--- src/rtl/serial_link_port_pkg.sv ---
// ------------------------------------------------------------------
// gb_serial_pkg : shared constants and state encoding for the serial port
// Revision: 1.0
// ------------------------------------------------------------------
`default_nettype none

package gb_serial_pkg;

  localparam int          CLK_DIV_DEF = 512;
  localparam logic [15:0] SB_ADDR_DEF = 16'hFF01;
  localparam logic [15:0] SC_ADDR_DEF = 16'hFF02;

  localparam int          SC_START    = 7;
  localparam int          SC_CLKSEL   = 0;
  localparam logic [7:0]  SC_RD_MASK  = 8'h7E;

  typedef enum logic [1:0] {
    ST_IDLE      = 2'd0,
    ST_SHIFT_INT = 2'd1,
    ST_SHIFT_EXT = 2'd2
  } serial_state_e;

  function automatic logic [7:0] sc_read_value(input logic start, input logic clksel);
    logic [7:0] v;
    v = SC_RD_MASK;
    v[SC_START]  = start;
    v[SC_CLKSEL] = clksel;
    return v;
  endfunction

endpackage

`default_nettype wire

--- src/rtl/serial_link_port_if.sv ---
// ------------------------------------------------------------------
// serial_link_port_if : CPU address/data/strobe bus seen by the serial port
// Revision: 1.0
// ------------------------------------------------------------------
`default_nettype none

interface serial_link_port_if;
  logic [15:0] addr_bus;
  logic [7:0]  data_in;
  logic        rd;
  logic        wr;
  logic [7:0]  data_out;
  logic        hit;

  modport master (
    output addr_bus, data_in, rd, wr,
    input  data_out, hit
  );

  modport slave (
    input  addr_bus, data_in, rd, wr,
    output data_out, hit
  );
endinterface

`default_nettype wire

--- src/rtl/serial_link_port_clkgen.sv ---
// ------------------------------------------------------------------
// serial_clkgen : internal serial clock divider plus external clock edge detect
// Revision: 1.0
// ------------------------------------------------------------------
`default_nettype none

module serial_clkgen
  import gb_serial_pkg::*;
#(
  parameter int CLK_DIV = CLK_DIV_DEF
) (
  input  wire logic          clk,
  input  wire logic          rst_n,
  input  wire serial_state_e i_state,
  input  wire logic          i_enable,
  input  wire logic          i_restart,
  input  wire logic          i_sclk_in,
  output logic               o_sclk_out,
  output logic               o_rise_pulse,
  output logic               o_fall_pulse
);

  localparam int            DW        = $clog2(CLK_DIV);
  localparam logic [DW-1:0] c_half_m1 = DW'(CLK_DIV / 2 - 1);
  localparam logic [DW-1:0] c_half    = DW'(CLK_DIV / 2);
  localparam logic [DW-1:0] c_last    = DW'(CLK_DIV - 1);

  logic [DW-1:0] r_div_cnt;
  logic [DW-1:0] w_div_inc;
  logic          r_sclk_out;
  logic [2:0]    r_sync;
  logic          w_ext_rise;
  logic          w_ext_fall;

  assign w_div_inc = (r_div_cnt == c_last) ? '0 : r_div_cnt + 1'b1;

  // r_sync[1:0] is the synchronizer; r_sync[2] is the history flop for edge detect
  assign w_ext_rise =  r_sync[1] & ~r_sync[2];
  assign w_ext_fall = ~r_sync[1] &  r_sync[2];

  always_ff @(posedge clk or negedge rst_n) begin
    if (!rst_n) begin
      r_div_cnt  <= '0;
      r_sclk_out <= 1'b1;
      r_sync     <= 3'b111;
    end else begin
      r_sync <= {r_sync[1:0], i_sclk_in};
      if (!i_enable) begin
        r_div_cnt  <= '0;
        r_sclk_out <= 1'b1;
      end else if (i_restart) begin
        r_div_cnt  <= '0;
        r_sclk_out <= 1'b0;
      end else begin
        r_div_cnt  <= w_div_inc;
        r_sclk_out <= (w_div_inc >= c_half);
      end
    end
  end

  always_comb begin
    o_rise_pulse = 1'b0;
    o_fall_pulse = 1'b0;
    case (i_state)
      ST_SHIFT_INT: begin
        o_rise_pulse = (r_div_cnt == c_half_m1);
        o_fall_pulse = (r_div_cnt == c_last);
      end
      ST_SHIFT_EXT: begin
        o_rise_pulse = w_ext_rise;
        o_fall_pulse = w_ext_fall;
      end
      default: ;
    endcase
  end

  assign o_sclk_out = r_sclk_out;

endmodule

`default_nettype wire

--- src/rtl/serial_link_port.sv ---
// ------------------------------------------------------------------
// serial_link_port : SB/SC mapped 8-bit MSB-first serial link with interrupt
// Revision: 1.0
// ------------------------------------------------------------------
`default_nettype none

module serial_link_port
  import gb_serial_pkg::*;
#(
  parameter int          CLK_DIV = CLK_DIV_DEF,
  parameter logic [15:0] SB_ADDR = SB_ADDR_DEF,
  parameter logic [15:0] SC_ADDR = SC_ADDR_DEF
) (
  input  wire logic         clk,
  input  wire logic         rst_n,
  serial_link_port_if.slave bus,
  output logic              sclk_out,
  output logic              sclk_oe,
  input  wire logic         sclk_in,
  output logic              sout,
  input  wire logic         sin,
  output logic              irq,
  input  wire logic         irq_ack
);

  serial_state_e w_state;

  logic [7:0] r_sb;
  logic       r_start;
  logic       r_clksel;
  logic [3:0] r_bit_cnt;
  logic       r_sout;
  logic       r_irq;

  logic       w_sel_sb, w_sel_sc, w_sb_wr, w_sc_wr;
  logic       w_rise, w_fall, w_drive, w_done;
  logic       w_begin, w_abort, w_restart;
  logic       w_next_start, w_next_clksel, w_int_next;
  logic [7:0] w_sb_next;

  always_comb begin
    w_state = ST_IDLE;
    if (r_start) w_state = r_clksel ? ST_SHIFT_INT : ST_SHIFT_EXT;
  end

  assign w_sel_sb = (bus.addr_bus == SB_ADDR);
  assign w_sel_sc = (bus.addr_bus == SC_ADDR);
  assign w_sb_wr  = bus.wr & w_sel_sb;
  assign w_sc_wr  = bus.wr & w_sel_sc;

  // Internal mode only drives on falls that sit between two samples
  assign w_drive = w_fall & ((w_state == ST_SHIFT_EXT) |
                             ((r_bit_cnt != 4'd0) && (r_bit_cnt < 4'd8)));
  assign w_done  = w_rise & (r_bit_cnt == 4'd7);

  assign w_sb_next = w_rise                ? {r_sb[6:0], sin} :
                     (w_sb_wr && !r_start) ? bus.data_in      : r_sb;

  // CPU write to SC overrides completion for start/clksel
  assign w_next_start  = w_sc_wr ? bus.data_in[SC_START]  : (w_done ? 1'b0 : r_start);
  assign w_next_clksel = w_sc_wr ? bus.data_in[SC_CLKSEL] : r_clksel;
  assign w_int_next    = w_next_start & w_next_clksel;

  assign w_begin   = w_sc_wr & bus.data_in[SC_START] & (~r_start | w_done);
  assign w_abort   = w_sc_wr & ~bus.data_in[SC_START] & r_start;
  assign w_restart = w_begin |
                     (w_sc_wr & r_start & bus.data_in[SC_START] &
                      (bus.data_in[SC_CLKSEL] != r_clksel));

  always_ff @(posedge clk or negedge rst_n) begin
    if (!rst_n) begin
      r_sb      <= 8'h00;
      r_start   <= 1'b0;
      r_clksel  <= 1'b0;
      r_bit_cnt <= 4'd0;
      r_sout    <= 1'b1;
      r_irq     <= 1'b0;
    end else begin
      r_sb     <= w_sb_next;
      r_start  <= w_next_start;
      r_clksel <= w_next_clksel;

      if (w_begin || w_abort || w_done) r_bit_cnt <= 4'd0;
      else if (w_rise)                  r_bit_cnt <= r_bit_cnt + 4'd1;

      if (w_begin)      r_sout <= w_sb_next[7];
      else if (w_drive) r_sout <= r_sb[7];

      if (w_done)       r_irq <= 1'b1;
      else if (irq_ack) r_irq <= 1'b0;
    end
  end

  serial_clkgen #(
    .CLK_DIV (CLK_DIV)
  ) u_clkgen (
    .clk          (clk),
    .rst_n        (rst_n),
    .i_state      (w_state),
    .i_enable     (w_int_next),
    .i_restart    (w_restart),
    .i_sclk_in    (sclk_in),
    .o_sclk_out   (sclk_out),
    .o_rise_pulse (w_rise),
    .o_fall_pulse (w_fall)
  );

  assign bus.hit      = bus.rd & (w_sel_sb | w_sel_sc);
  assign bus.data_out = !bus.hit ? 8'hFF :
                        w_sel_sb ? r_sb  : sc_read_value(r_start, r_clksel);

  assign sclk_oe = r_clksel;
  assign sout    = r_sout;
  assign irq     = r_irq;

endmodule

`default_nettype wire

--- src/flat_wrapper.sv ---
// flat-port wrapper written by rule: the top's interface ports become plain ports
module serial_link_port_flat import gb_serial_pkg::*;
#(
  parameter int          CLK_DIV = CLK_DIV_DEF,
  parameter logic [15:0] SB_ADDR = SB_ADDR_DEF,
  parameter logic [15:0] SC_ADDR = SC_ADDR_DEF
)
  (clk, rst_n, sclk_out, sclk_oe, sclk_in, sout, sin, irq, irq_ack, bus_addr_bus, bus_data_in, bus_rd, bus_wr, bus_data_out, bus_hit);
  serial_link_port_if bus_i ();
  input  wire logic clk;
  input  wire logic rst_n;
  output logic sclk_out;
  output logic sclk_oe;
  input  wire logic sclk_in;
  output logic sout;
  input  wire logic sin;
  output logic irq;
  input  wire logic irq_ack;
  input wire logic [$bits(bus_i.addr_bus)-1:0] bus_addr_bus;
  input wire logic [$bits(bus_i.data_in)-1:0] bus_data_in;
  input wire logic [$bits(bus_i.rd)-1:0] bus_rd;
  input wire logic [$bits(bus_i.wr)-1:0] bus_wr;
  output wire logic [$bits(bus_i.data_out)-1:0] bus_data_out;
  output wire logic [$bits(bus_i.hit)-1:0] bus_hit;
  assign bus_i.addr_bus = bus_addr_bus;
  assign bus_i.data_in = bus_data_in;
  assign bus_i.rd = bus_rd;
  assign bus_i.wr = bus_wr;
  assign bus_data_out = bus_i.data_out;
  assign bus_hit = bus_i.hit;
  serial_link_port #(.CLK_DIV(CLK_DIV), .SB_ADDR(SB_ADDR), .SC_ADDR(SC_ADDR)) u_core (.clk(clk), .rst_n(rst_n), .bus(bus_i), .sclk_out(sclk_out), .sclk_oe(sclk_oe), .sclk_in(sclk_in), .sout(sout), .sin(sin), .irq(irq), .irq_ack(irq_ack));
endmodule
--- config.mk ---
export PLATFORM = ihp-sg13g2
export DESIGN_NAME = serial_link_port_flat
export DESIGN_NICKNAME = d
export VERILOG_FILES = /design/src/rtl/serial_link_port_pkg.sv /design/src/rtl/serial_link_port_if.sv /design/src/rtl/serial_link_port_clkgen.sv /design/src/rtl/serial_link_port.sv /design/src/flat_wrapper.sv
export SDC_FILE = /design/constraint.sdc
export NUM_CORES = 1
export LEC_CHECK = 0
export ABC_AREA = 1
export BUFFER_PORTS_ARGS = -buffer_cell sg13g2_buf_2
export CORE_MARGIN = 20
export CORE_UTILIZATION = 55
export CTS_BUF_LIST = sg13g2_buf_4
export CTS_CLUSTER_DIAMETER = 50
export CTS_CLUSTER_SIZE = 6
export DETAILED_ROUTE_END_ITERATION = 7
export GPL_TIMING_DRIVEN = 0
export PLACE_DENSITY = 0.83
export SYNTH_ARGS = -nofsm -noshare
export SYNTH_HDL_FRONTEND = slang
export SYNTH_HIERARCHICAL = 1
export SYNTH_SLANG_ARGS = --single-unit
--- constraint.sdc ---
create_clock -name clk -period 2.1 [get_ports clk]
set_input_delay 0.42 -clock clk [delete_from_list [all_inputs] [get_ports clk]]
set_output_delay 0.42 -clock clk [all_outputs]
set_load 0.03 [all_outputs]
# --- Yosys cells after proc, flatten, opt, wreduce, memory -nomap -nowiden ---
# Index checks and enable logic that the tools add are counted.
classes:
  addsub: 2
  n_lt_le_gt_ge: 2
  eq_ne: 8
  mux: 22
  n_bitwise: 23
  reduce_logical: 10
ops:
  columns: ["op", "n"]
  rows:
  - ["$eq A16 B16 Y1 const B", 2]
  - ["$mux W8", 4]
  - ["$mux W9", 3]
  - ["$and A1 B1 Y1", 15]
  - ["$add A9 B1 Y9 const B", 1]
  - ["$eq A9 B8 Y1 const B", 1]
  - ["$eq A9 B9 Y1 const B", 1]
  - ["$ge A9 B9 Y1 const B", 1]
  - ["$mux W1", 9]
  - ["$mux W4", 2]
  - ["$reduce_bool A2 Y1", 4]
  - ["$add A4 B1 Y4 const B", 1]
  - ["$eq A4 B3 Y1 const B", 1]
  - ["$lt A4 B4 Y1 const B", 1]
  - ["$mux W2", 2]
  - ["$not A1 Y1", 4]
  - ["$or A1 B1 Y1", 4]
  - ["$pmux W1 S2", 2]
  - ["$reduce_bool A4 Y1", 1]
  - ["$eq A2 B1 Y1 const B", 1]
  - ["$eq A2 B2 Y1 const B", 1]
  - ["$logic_and A1 B1 Y1", 2]
  - ["$logic_or A1 B1 Y1", 2]
  - ["$logic_not A1 Y1", 1]
  - ["$ne A1 B1 Y1", 1]
totals:
  regBits: 29
  in_bits: 31
  out_inout_bits: 13
  word_cells: 77

# --- Logic depth before layout (Yosys ltp) ---
# Gate-level depths: netlist of the first run.
depth:
  depth_word: 10
  mapped_depth: 16

# --- Hierarchy ---
# The synthesis of the first run kept the hierarchy.
modules_own_cells:
  columns: ["module", "n_inst", "cells_each", "area_each_um2", "seq_area_each_um2"]
  rows:
  - ["serial_link_port", 1, 143, 1830.7, 783.8]
  - ["serial_clkgen", 1, 61, 1037.8, 636.9]

# --- Worst setup path after synthesis of the first run ---
# Ideal clock, no wire load.
synth_timing:
  kind: "input port to output port"
  start: "input port bus_addr_bus[4]"
  end: "output port bus_data_out[0]"
  arrival_time_ps: 1398
  required_ps: 1680
  slack_ps: 282
  cell_stages: 6
  n_path_buf: 0
  path_cell_list: "nor2_2 -> nand3_1 -> nor2_2 -> nand2_1 -> a21oi_1 -> nand3_1"
synth_between:
  elab_chain_cells: 4
synth_lines:
  columns: ["element", "line", "rtl"]
  rows:
  - ["start: declaration", "flat_wrapper.sv:19", "input wire logic [$bits(bus_i.addr_bus)-1:0] bus_addr_bus;"]
  - ["$eq A16 B16 Y1, on equally long branches", "serial_link_port.sv:46, serial_link_port.sv:47", null]
  - ["$or A1 B1 Y1 (*)", "serial_link_port.sv:108", "assign bus.hit = bus.rd & (w_sel_sb | w_sel_sc);"]
  - ["$and A1 B1 Y1 (*)", "serial_link_port.sv:108", null]
  - ["net bus_hit", "flat_wrapper.sv:24", "output wire logic [$bits(bus_i.hit)-1:0] bus_hit;"]
  - ["$mux W8 (*)", "serial_link_port.sv:109", "assign bus.data_out = !bus.hit ? 8'hFF :"]
  - ["end: declaration", "flat_wrapper.sv:23", "output wire logic [$bits(bus_i.data_out)-1:0] bus_data_out;"]
# The timed path passes the listed nets; every way through them passes the cells marked *.

# --- Final worst setup path of the first run ---
layout_timing:
  start: "register u_core.u_clkgen.r_div_cnt[1]"
  end: "register u_core.u_clkgen.r_div_cnt[3]"
layout_lines:
  columns: ["element", "line", "rtl"]
  rows:
  - ["start: declaration", "serial_link_port_clkgen.sv:28", "logic [DW-1:0] r_div_cnt;"]
  - ["start signal: assignment", "serial_link_port_clkgen.sv:55", "r_div_cnt <= w_div_inc;"]
  - ["$eq A9 B8 Y1", "serial_link_port_clkgen.sv:66", "o_rise_pulse = (r_div_cnt == c_half_m1);"]
  - ["$pmux W1 S2", "serial_link_port_clkgen.sv:64", "case (i_state)"]
  - ["net u_core.w_rise", "serial_link_port.sv:36", "logic w_rise, w_fall, w_drive, w_done;"]
  - ["$and A1 B1 Y1", "serial_link_port.sv:54", "assign w_done = w_rise & (r_bit_cnt == 4'd7);"]
  - ["$mux W1 (2 in a row)", "serial_link_port.sv:60", "assign w_next_start = w_sc_wr ? bus.data_in[SC_START] : (w_done ? 1'b0 : r_start);"]
  - ["net u_core.w_next_start", "serial_link_port.sv:38", "logic w_next_start, w_next_clksel, w_int_next;"]
  - ["$and A1 B1 Y1", "serial_link_port.sv:62", "assign w_int_next = w_next_start & w_next_clksel;"]
  - ["net u_core.w_int_next", "serial_link_port.sv:38", null]
  - ["$mux W9", "serial_link_port_clkgen.sv:48", "if (!i_enable) begin"]
# The timed path passes the listed nets, and every way through them passes these cells.
# A chain may end at the register's enable or synchronous reset.

==> results.json, run 1 <==
{
  "status": "completed",
  "postSynthCellCount": 204,
  "fin_crit_sh_pct": 93.5,
  "grt_util_all_layers_pct": 6.33,
  "finalHoldViolations": 0,
  "cts_tree": "built",
  "synth_area_sq_mm": 0.00287,
  "final.min_clock_period_ns": 1.96,
  "fanout_violations": 0,
  "critPathLaunchType": "register",
  "cp.required_ns": 2.20,
  "ant_nets": 0,
  "drt_drc_violations_left": 0,
  "die_w_um": 112,
  "synth_most_common_cell": "inv_1",
  "grt_pass1_vias": 1407,
  "critPathCapture": "u_core/u_clkgen/r_div_cnt[3]$_DFF_PN0_",
  "worst_slack_ns": 0.137,
  "first_pass_iters": 4,
  "dp_hpwl_mm": 4.35,
  "synth_comb_area_leader": "simple AND/OR/NAND/NOR gates",
  "wl_metal2_mm": 3.29,
  "hold_class": "reg -> reg",
  "port_buffers": 43,
  "clkLatencyLatePin_ns": 0.22,
  "finish.utilization_pct": 71.7,
  "powerDensity_mw_per_mm2": 425,
  "synth-simple-area-share_pct": 33.8,
  "vias_per_cell": 5.32,
  "dr_total_vias": 1442,
  "wl_metal3_mm": 2.07,
  "grt_busiest_layer": "Metal2",
  "synthMuxAreaShare_pct": 0.633,
  "synth_ff_type": "dfrbpq_1",
  "overflow": 0,
  "rr_endpoint": "u_core/u_clkgen/r_div_cnt[3]$_DFF_PN0_",
  "start_util_pct": 58.6,
  "yosysTopAreaCell": "dfrbpq_1",
  "cp_max_fo": 8,
  "avgSynthCellArea_sq_um": 14.1,
  "crit_start": "u_core/u_clkgen/r_div_cnt[1]$_DFF_PN0_",
  "rr_startpoint": "u_core/u_clkgen/r_div_cnt[1]$_DFF_PN0_",
  "drive_gt1_share_pct": 27.7,
  "well_tap_count": 0,
  "maxCapViolations": 0,
  "yosysUniqueCellTypes": 25,
  "clkTransAtPathRegs_ns": 0.03,
  "peakVddDrop_mv": 3.23,
  "drtIter0Drc": 85,
  "slew_violations": 0,
  "synth_seq_cells": 29,
  "cts-root-buf": "buf_4",
  "relSlewSlack_pct": 88.8,
  "worst_pin_slew_ns": 0.280,
  "synth_compound_area_share_pct": 7.84,
  "ys_top_cells_by_count": "inv_1 (35), nor2_1 (32), dfrbpq_1 (29), nand2_1 (29), nand3_1 (15)",
  "worst-setup-path-type": "reg -> reg",
  "ios": 44,
  "die_h_um": 112,
  "crit_path_end_kind": "register",
  "synth_nets": 235,
  "arrival_ns": 2.06,
  "place_congestion": 0.496,
  "ctsHtreeMaxLevel": 3,
  "dieArea_sq_mm": 0.0126,
  "grt_antenna_before_repair": 0,
  "cts.sinks": 29,
  "yosysTopAreaCellShare_pct": 49.5,
  "layout.nets": 301,
  "area_growth_pct": 22.5,
  "p_leak_nw": 102,
  "synth-xor-area-share_pct": 0.506,
  "metal2_usage_pct": 17.5,
  "grt_pass1_wl_mm": 8.54,
  "use_metal3_pct": 8.95,
  "post-place-ws_ns": -0.112,
  "dr_wl_metal4_um": 67,
  "clockBufferDepth": 2,
  "grt_max_degree": 9,
  "grt_use_metal4_pct": 0,
  "setup_viol": 0,
  "r2r_cells": 17,
  "yosysWarnings": 5,
  "finClkSkew_ns": 0.00430,
  "max_freq_mhz": 510,
  "wl_per_cell_um": 20.0,
  "cts_made_buffers": 9,
  "synth.yosys.seq_area_share_pct": 49.5,
  "coreArea_sq_mm": 0.00490,
  "synthTopCellsByArea": "dfrbpq_1 (50%), nor2_1 (8.1%), nand2_1 (7.3%), inv_1 (6.6%), nand3_1 (4.7%)",
  "reg2reg_slack_ns": 0.14,
  "drt-total-wl_mm": 5.43,
  "diodes": 0,
  "row_count": 18
}
stage by stage:
| step | cells | power (W) | hold WS, ns | TNS (ns) | area, sq um |
|---|---|---|---|---|---|
| floorplan | 204 | 0.00112 | 0.184 | 0 | 2870 |
| global placement | 247 | 0.00120 | 0.192 | 0 | 3260 |
| detailed placement | 254 | 0.00121 | 0.186 | -0.825 | 3310 |
| CTS | 266 | 0.00150 | 0.201 | 0 | 3460 |
| global route | 271 | 0.00157 | 0.201 | -0.162 | 3510 |
| finish | 271 | 0.00149 | 0.198 | 0 | 3510 |
flip-flops by register name (all words and copies together) (netlist names), 3 cells and up:
name                       count
u_core/r_bit_cnt               4
u_core/r_sb                    8
u_core/u_clkgen/r_div_cnt      9
u_core/u_clkgen/r_sync         3
layer usage:
metal,share of wire [%],vias to the layer above
Metal4,1.2,2
Metal2,61,614
Metal1,-,807
Metal3,38,19
Metal5,0.11,-
cells in the final DEF (no fill, tap or decap), drive strengths merged, types with 4 or more instances in the layout:
| cell | n |
|---|---|
| nor2b | 7 |
| nand3 | 15 |
| buf | 66 |
| o21ai | 8 |
| nor2 | 37 |
| a221oi | 5 |
| nand4 | 4 |
| nor3 | 9 |
| a21oi | 7 |
| dfrbpq | 29 |
| nand2 | 36 |
| inv | 40 |
report_power, final:
part,internal [W],switching [W]
combinational,0.000107,0.000144
sequential,0.000904,0.0000512
clock,0.000160,0.000127
area by class of cell:
class / instances / area (sq um)
plain buffers: 2 / 16.3
clock buffers: 9 / 131
flip-flops and latches: 29 / 1420
fillers: 252 / 1390
repair buffers: 55 / 492
inverters: 37 / 205
multi-input cells: 136 / 1230
clock inverters: 3 / 16.3
worst max-delay path, stage by stage, from the launching register on:
cell and delay (ns):
dfrbpq_1 0.21, nand2_2 0.07, nor3_2 0.11, nand3_1 0.14, nor2b_2 0.09, nand3_1 0.12
o21ai_1 0.11, buf_2 0.10, buf_4 0.11, nand3_1 0.15, nor2_2 0.11, nor2_1 0.06
inv_1 0.06, o21ai_1 0.09, and2_1 0.10, nand2_1 0.06, buf_4 0.12, nor3_1 0.04
how the worst min path moves through the flow:
stage	startpoint	endpoint	slack (ns)	depth (start not counted)
final	u_core/u_clkgen/r_sync[0]$_DFF_PN1_	u_core/u_clkgen/r_sync[1]$_DFF_PN1_	0.20	0
after global routing	u_core/u_clkgen/r_sync[0]$_DFF_PN1_	u_core/u_clkgen/r_sync[1]$_DFF_PN1_	0.20	0
after CTS	u_core/u_clkgen/r_sync[0]$_DFF_PN1_	u_core/u_clkgen/r_sync[1]$_DFF_PN1_	0.20	0
after detailed placement	u_core/u_clkgen/r_sync[0]$_DFF_PN1_	u_core/u_clkgen/r_sync[1]$_DFF_PN1_	0.19	0
after global placement	u_core/u_clkgen/r_sync[0]$_DFF_PN1_	u_core/u_clkgen/r_sync[1]$_DFF_PN1_	0.19	0
after floorplan	u_core/u_clkgen/r_sync[0]$_DFF_PN1_	u_core/u_clkgen/r_sync[1]$_DFF_PN1_	0.18	0
cells by family after synthesis:
kind of cell | after synthesis
and+or+nand+nor | 113
DFF | 29
AOI/OAI and AO/OA | 21
muxes | 1
xor gates and xnor gates | 1
buffers and inverters | 39
repair_timing:
action | in CTS | in global routing
gates resized for setup | 2 | 4
endpoints found under the hold margin | 0 | 0
setup buffers | 0 | 5
pin swaps | 1 | 4
endpoints found under the setup margin | 8 | 15
hold buffers | 0 | 0
No activity file was read; power rests on OpenSTA's default activity.
==> run 2: changes to the inputs <==
--- a/config.mk
+++ b/config.mk
@@ -5,7 +5,6 @@
 export SDC_FILE = /design/constraint.sdc
 export NUM_CORES = 1
 export LEC_CHECK = 0
-export ABC_AREA = 1
 export BUFFER_PORTS_ARGS = -buffer_cell sg13g2_buf_2
 export CORE_MARGIN = 20
 export CORE_UTILIZATION = 55
@@ -15,6 +14,7 @@
 export DETAILED_ROUTE_END_ITERATION = 7
 export GPL_TIMING_DRIVEN = 0
 export PLACE_DENSITY = 0.83
+export RECOVER_POWER = 50
 export SYNTH_ARGS = -nofsm -noshare
 export SYNTH_HDL_FRONTEND = slang
 export SYNTH_HIERARCHICAL = 1
==> results.json, run 2 <==
{
  "start_util_pct": 59.6,
  "layout.nets": 265,
  "setup_viol": 0,
  "cts.sinks": 29,
  "p_total_w": 0.00107,
  "synthTopCellsByArea": "dfrbpq_1 (48%), mux2_1 (12%), nor2_1 (5.2%), o21ai_1 (3.7%), nand4_1 (2.6%)",
  "overflow": 0,
  "drt_drc_violations_left": 0,
  "peakVddDrop_mv": 3.03,
  "hold_class": "reg -> reg",
  "area_growth_pct": 20.8,
  "ys_top_cells_by_count": "dfrbpq_1 (29), nor2_1 (21), mux2_1 (20), o21ai_1 (12), inv_1 (10)",
  "port_buffers": 43,
  "arrival_ns": 2.10,
  "final_cell_mix": "buf_2 (40), dfrbpq_1 (29), nor2_1 (21)",
  "grt_max_degree": 9,
  "finClkSkew_ns": 0.00513,
  "ant_nets": 0,
  "drt-total-wl_mm": 5.73,
  "place_congestion": 0.520,
  "crit_path_end_kind": "register",
  "diodes": 0,
  "fanout_violations": 0,
  "grt_pass1_wl_mm": 9.08,
  "final.min_clock_period_ns": 2.00,
  "max_freq_mhz": 499,
  "synth_nets": 201,
  "well_tap_count": 0,
  "yosysTopAreaCell": "dfrbpq_1",
  "postSynthCellCount": 170,
  "finalNonFillerCells": 235,
  "powerDensity_mw_per_mm2": 302,
  "critPathLaunchType": "register",
  "cp_max_fo": 8,
  "avgSynthCellArea_sq_um": 17.3,
  "relSlewSlack_pct": 89.1,
  "largest-register": "u_core/u_clkgen/r_div_cnt",
  "status": "completed",
  "holdWs_ns": 0.200,
  "yosysUniqueCellTypes": 24,
  "cts_tree": "built",
  "clkLatencyLatePin_ns": 0.21,
  "row_count": 18,
  "synth_ff_type": "dfrbpq_1",
  "finalHoldViolations": 0,
  "yosysTopAreaCellShare_pct": 48.4,
  "yosysWarnings": 5,
  "drive_gt1_share_pct": 23.4,
  "ios": 44,
  "synth_most_common_cell": "dfrbpq_1",
  "grt_pass1_vias": 1394,
  "vias_per_cell": 5.95,
  "die_w_um": 113,
  "ctsHtreeMaxLevel": 3,
  "reg_top3": "u_core/u_clkgen/r_div_cnt: 9 flops, u_core/r_sb: 8 flops, u_core/r_bit_cnt: 4 flops",
  "worst-setup-path-type": "reg -> reg",
  "cts-root-buf": "buf_4",
  "p_leak_nw": 107,
  "clkTransAtPathRegs_ns": 0.03,
  "synth_area_sq_mm": 0.00294,
  "synth.yosys.seq_area_share_pct": 48.4,
  "dieArea_sq_mm": 0.0128,
  "synth_seq_cells": 29,
  "slew_violations": 0,
  "cts_made_buffers": 9,
  "layout_commonest_cell": "buf_2",
  "cp.required_ns": 2.19,
  "first_pass_iters": 4,
  "dr_total_vias": 1399,
  "maxCapViolations": 0,
  "fin_crit_sh_pct": 95.3,
  "dp_hpwl_mm": 4.50,
  "grt_antenna_before_repair": 0,
  "largest_reg_flops": 9,
  "drtIter0Drc": 106,
  "grt_util_all_layers_pct": 6.67,
  "worst_pin_slew_ns": 0.274,
  "coreArea_sq_mm": 0.00493,
  "clockBufferDepth": 2,
  "wl_per_cell_um": 24.4,
  "die_h_um": 113,
  "placed_cells": 219
}
[run 2: cell count changes after synthesis, moves of 5 or more]
cell	delta
or2_1	+7
nor2_2	-5
mux2_1	+19
nand2_1	-23
inv_1	-25
nand2_2	-7
a221oi_1	-5
nor2_1	-11
nand2b_1	+6
nor3_1	-5
nand3_1	-10
[run 2: cells by family after synthesis]
| group | after synthesis | synth area share (%) |
|---|---|---|
| XOR/XNOR | 9 | 4.45 |
| flip-flops | 29 | 48.4 |
| AO/OA/AOI/OAI | 17 | 5.25 |
| buffers and inverters | 14 | 3.34 |
| AND/OR/NAND/NOR | 81 | 26.3 |
| multiplexers | 20 | 12.4 |
[run 2: metrics by stage]
| stage | worst slack, ns | instance area (sq um) | setup TNS (ns) | util (%) |
|---|---|---|---|---|
| after floorplan | 0.272 | 2940 | 0 | - |
| after global placement | -0.0175 | 3330 | -0.0175 | 67.5 |
| after detailed placement | -0.179 | 3370 | -0.539 | 68.4 |
| after CTS | 0.0459 | 3530 | 0 | 71.7 |
| after global routing | -0.0336 | 3550 | -0.0336 | 72.0 |
| final | 0.0978 | 3550 | 0 | 72.0 |
[run 2: routing by layer]
layer | up-vias | track usage, % | wire, um | share of wire [%]
Metal1 | 734 | - | - | -
Metal5 | - | 0 | 0 | 0
Metal4 | 0 | 0 | 131 | 2.3
Metal2 | 630 | 19.3 | 3440 | 60
Metal3 | 35 | 8.79 | 2160 | 38
[run 2: final timing paths]
check,startpoint,endpoint,cells past startpoint,slack (ns)
setup / recovery,u_core/u_clkgen/r_div_cnt[0]$_DFF_PN0_,u_core/u_clkgen/r_div_cnt[7]$_DFF_PN0_,14,0.1
hold / removal,u_core/u_clkgen/r_sync[0]$_DFF_PN1_,u_core/u_clkgen/r_sync[1]$_DFF_PN1_,0,0.20
setup reg to reg,u_core/u_clkgen/r_div_cnt[0]$_DFF_PN0_,u_core/u_clkgen/r_div_cnt[7]$_DFF_PN0_,14,0.1
hold reg to reg,u_core/u_clkgen/r_sync[0]$_DFF_PN1_,u_core/u_clkgen/r_sync[1]$_DFF_PN1_,0,0.20
max in group asynchronous,rst_n,u_core/r_sb[4]$_DFFE_PN0P_,3,1.16
min in group asynchronous,rst_n,u_core/u_clkgen/r_div_cnt[6]$_DFF_PN0_,2,0.65
[run 2: power by group]
| group | switching (W) | internal (W) |
|---|---|---|
| logic | 0.0000196 | 0.0000207 |
| clock network | 0.000133 | 0.000161 |
| registers | 0.000000940 | 0.000736 |
[run 2: repair_timing]
item / CTS / global route
setup buffers: 2 / 2
gates resized for setup: 1 / 1
hold buffers: 0 / 0
endpoints found under the setup margin: 7 / 7
pin swaps: 1 / 2
[run 2: layout make-up]
class	instances	area [sq um]
Sequential cell	29	1420
Fill cell	224	1380
Inverter	10	54.4
Multi-Input combinational cell	127	1430
Timing Repair Buffer	53	457
Buffer	4	43.5
Clock buffer	9	131
Clock inverter	3	16.3
[run 2: critical path: stages (launching register included)]
cell      delay (ns)
dfrbpq_1        0.24
nand4_1         0.15
buf_4           0.13
or3_1           0.16
o21ai_1         0.14
nand4_1         0.17
nor2_1          0.10
nor2b_1         0.10
and2_1          0.10
nor3_2          0.10
nand2b_1        0.10
buf_1           0.09
buf_2           0.14
nor2_1          0.06
mux2_1          0.11
==> run 3: changes to the inputs <==
--- a/config.mk
+++ b/config.mk
@@ -5,15 +5,15 @@
 export SDC_FILE = /design/constraint.sdc
 export NUM_CORES = 1
 export LEC_CHECK = 0
-export BUFFER_PORTS_ARGS = -buffer_cell sg13g2_buf_2
 export CORE_MARGIN = 20
 export CORE_UTILIZATION = 55
 export CTS_BUF_LIST = sg13g2_buf_4
-export CTS_CLUSTER_DIAMETER = 50
+export CTS_CLUSTER_DIAMETER = 60
 export CTS_CLUSTER_SIZE = 6
 export DETAILED_ROUTE_END_ITERATION = 7
+export DONT_BUFFER_PORTS = 1
 export GPL_TIMING_DRIVEN = 0
-export PLACE_DENSITY = 0.83
+export PLACE_DENSITY = 0.73
 export RECOVER_POWER = 50
 export SYNTH_ARGS = -nofsm -noshare
 export SYNTH_HDL_FRONTEND = slang
==> results.json, run 3 (synthesis results as in run 2) <==
{
  "fillCellCount": 242,
  "clockBufferDepth": 2,
  "drive_gt1_share_pct": 10.6,
  "ant_nets": 0,
  "well_tap_count": 0,
  "arrival_ns": 2.04,
  "status": "completed",
  "first_pass_iters": 4,
  "vias_per_cell": 6.45,
  "area_growth_pct": 7.35,
  "die_w_um": 113,
  "coreArea_sq_mm": 0.00493,
  "drt-total-wl_mm": 5.08,
  "grt_antenna_before_repair": 0,
  "worst_slack_ns": 0.153,
  "finalHoldViolations": 0,
  "final_cell_mix": "dfrbpq_1 (27), nor2_1 (21), mux2_1 (20)",
  "highest_layer": "Metal4",
  "largest_reg_flops": 9,
  "setup_viol": 0,
  "final.min_clock_period_ns": 1.95,
  "clkLatencyLatePin_ns": 0.21,
  "port_buffers": 0,
  "rsz0062_at_grt": "false",
  "start_util_pct": 59.6,
  "grt_pass1_vias": 1289,
  "reg_top3": "u_core/u_clkgen/r_div_cnt: 9 flops, u_core/r_sb: 8 flops, u_core/r_bit_cnt: 4 flops",
  "wl_per_cell_um": 27.0,
  "fanout_violations": 0,
  "worst_pin_slew_ns": 0.399,
  "wl_metal3_mm": 2.39,
  "largest-register": "u_core/u_clkgen/r_div_cnt",
  "cp_max_fo": 8,
  "ios": 44,
  "worst-setup-path-type": "reg -> reg",
  "drt_drc_violations_left": 0,
  "row_count": 18,
  "ctsHtreeMaxLevel": 3,
  "post-place-ws_ns": -0.199,
  "critPathLaunchType": "register",
  "finClkSkew_ns": 0.00405,
  "die_h_um": 113,
  "maxCapViolations": 0,
  "grt_pass1_wl_mm": 8.02,
  "cts_made_buffers": 9,
  "slew_violations": 0,
  "max_freq_mhz": 514,
  "cp.required_ns": 2.19,
  "layout.nets": 218,
  "peakVddDrop_mv": 2.12,
  "hold_class": "reg -> reg",
  "clkTransAtPathRegs_ns": 0.03,
  "relSlewSlack_pct": 84.1,
  "crit_path_end_kind": "register",
  "dieArea_sq_mm": 0.0128,
  "cts-root-buf": "buf_4",
  "grt_util_all_layers_pct": 5.99,
  "powerDensity_mw_per_mm2": 330,
  "wl_metal2_mm": 2.56,
  "p_total_w": 0.00104,
  "dr_wl_metal4_um": 126,
  "dp_hpwl_mm": 3.92,
  "grt_max_degree": 30,
  "place_congestion": 0.618,
  "drtIter0Drc": 103,
  "cts.sinks": 29,
  "dr_total_vias": 1212,
  "overflow": 0,
  "layout_commonest_cell": "dfrbpq_1",
  "cts_tree": "built",
  "cts_hold_buf": 0,
  "fin_crit_sh_pct": 92.7,
  "p_leak_nw": 128,
  "diodes": 0
}
run 3: final cells by class:
| cell class | instances | area [sq um] | share of cell area (%) |
|---|---|---|---|
| repair buffers | 6 | 50.8 | 1.61 |
| clock buffers | 9 | 131 | 4.14 |
| multi-input cells | 127 | 1430 | 45.5 |
| inverters | 10 | 54.4 | 1.73 |
| flip-flops and latches | 29 | 1420 | 45.2 |
| clock inverters | 3 | 16.3 | 0.518 |
| plain buffers | 4 | 43.5 | 1.38 |
run 3: power by group:
part | total, W | internal [W] | switching (W)
clock network | 0.000291 | 0.000160 | 0.000130
registers | 0.000738 | 0.000737 | 0.00000100
logic | 0.0000113 | 0.00000590 | 0.00000541
total | 0.00104 | 0.000903 | 0.000137
run 3: layer usage:
layer	up-vias	GRT usage (%)
Metal5	-	0
Metal4	0	0.115
Metal3	28	9.73
Metal2	544	14.8
Metal1	640	-
run 3: what timing repair did:
item                                   in CTS  in global routing
endpoints found under the hold margin       0                  0
cloned                                      0                  0
pin swaps                                   3                  2
setup endpoints to repair                   7                  7
setup buffers                               3                  1
gates resized for setup                     1                  6
run 3: critical path: stages (launching register included):
cell,delay [ns]
dfrbpq_1,0.23
nand4_1,0.13
buf_4,0.12
or3_1,0.16
o21ai_1,0.15
nand4_1,0.17
nor2_1,0.11
nor2b_2,0.07
and2_1,0.09
nor3_2,0.10
nand2b_1,0.11
buf_1,0.11
buf_4,0.13
nor2_1,0.04
mux2_1,0.11
run 3: final timing paths:
kind / from / to / slack [ns] / cells after the start
min in group asynchronous: rst_n / u_core/u_clkgen/r_div_cnt[4]$_DFF_PN0_ / 0.30 / 0
worst min register to register: u_core/u_clkgen/r_sync[0]$_DFF_PN1_ / u_core/u_clkgen/r_sync[1]$_DFF_PN1_ / 0.19 / 0
worst max register to register: u_core/u_clkgen/r_div_cnt[1]$_DFF_PN0_ / u_core/u_clkgen/r_div_cnt[7]$_DFF_PN0_ / 0.15 / 14
worst max-delay path: u_core/u_clkgen/r_div_cnt[1]$_DFF_PN0_ / u_core/u_clkgen/r_div_cnt[7]$_DFF_PN0_ / 0.15 / 14
worst min-delay path: u_core/u_clkgen/r_sync[0]$_DFF_PN1_ / u_core/u_clkgen/r_sync[1]$_DFF_PN1_ / 0.19 / 0
max in group asynchronous: rst_n / u_core/r_sb[2]$_DFFE_PN0P_ / 1.77 / 0
run 3: through the flow:
stage	instances	utilization (%)	hold slack, ns	instance area, sq um	TNS, ns
finish	188	63.9	0.193	3150	0
global route	188	63.9	0.200	3150	0
CTS	187	63.3	0.192	3120	0
detailed placement	172	59.9	0.185	2950	-0.697
global placement	170	59.6	0.187	2940	-0.0501
floorplan	170	-	0.184	2940	0
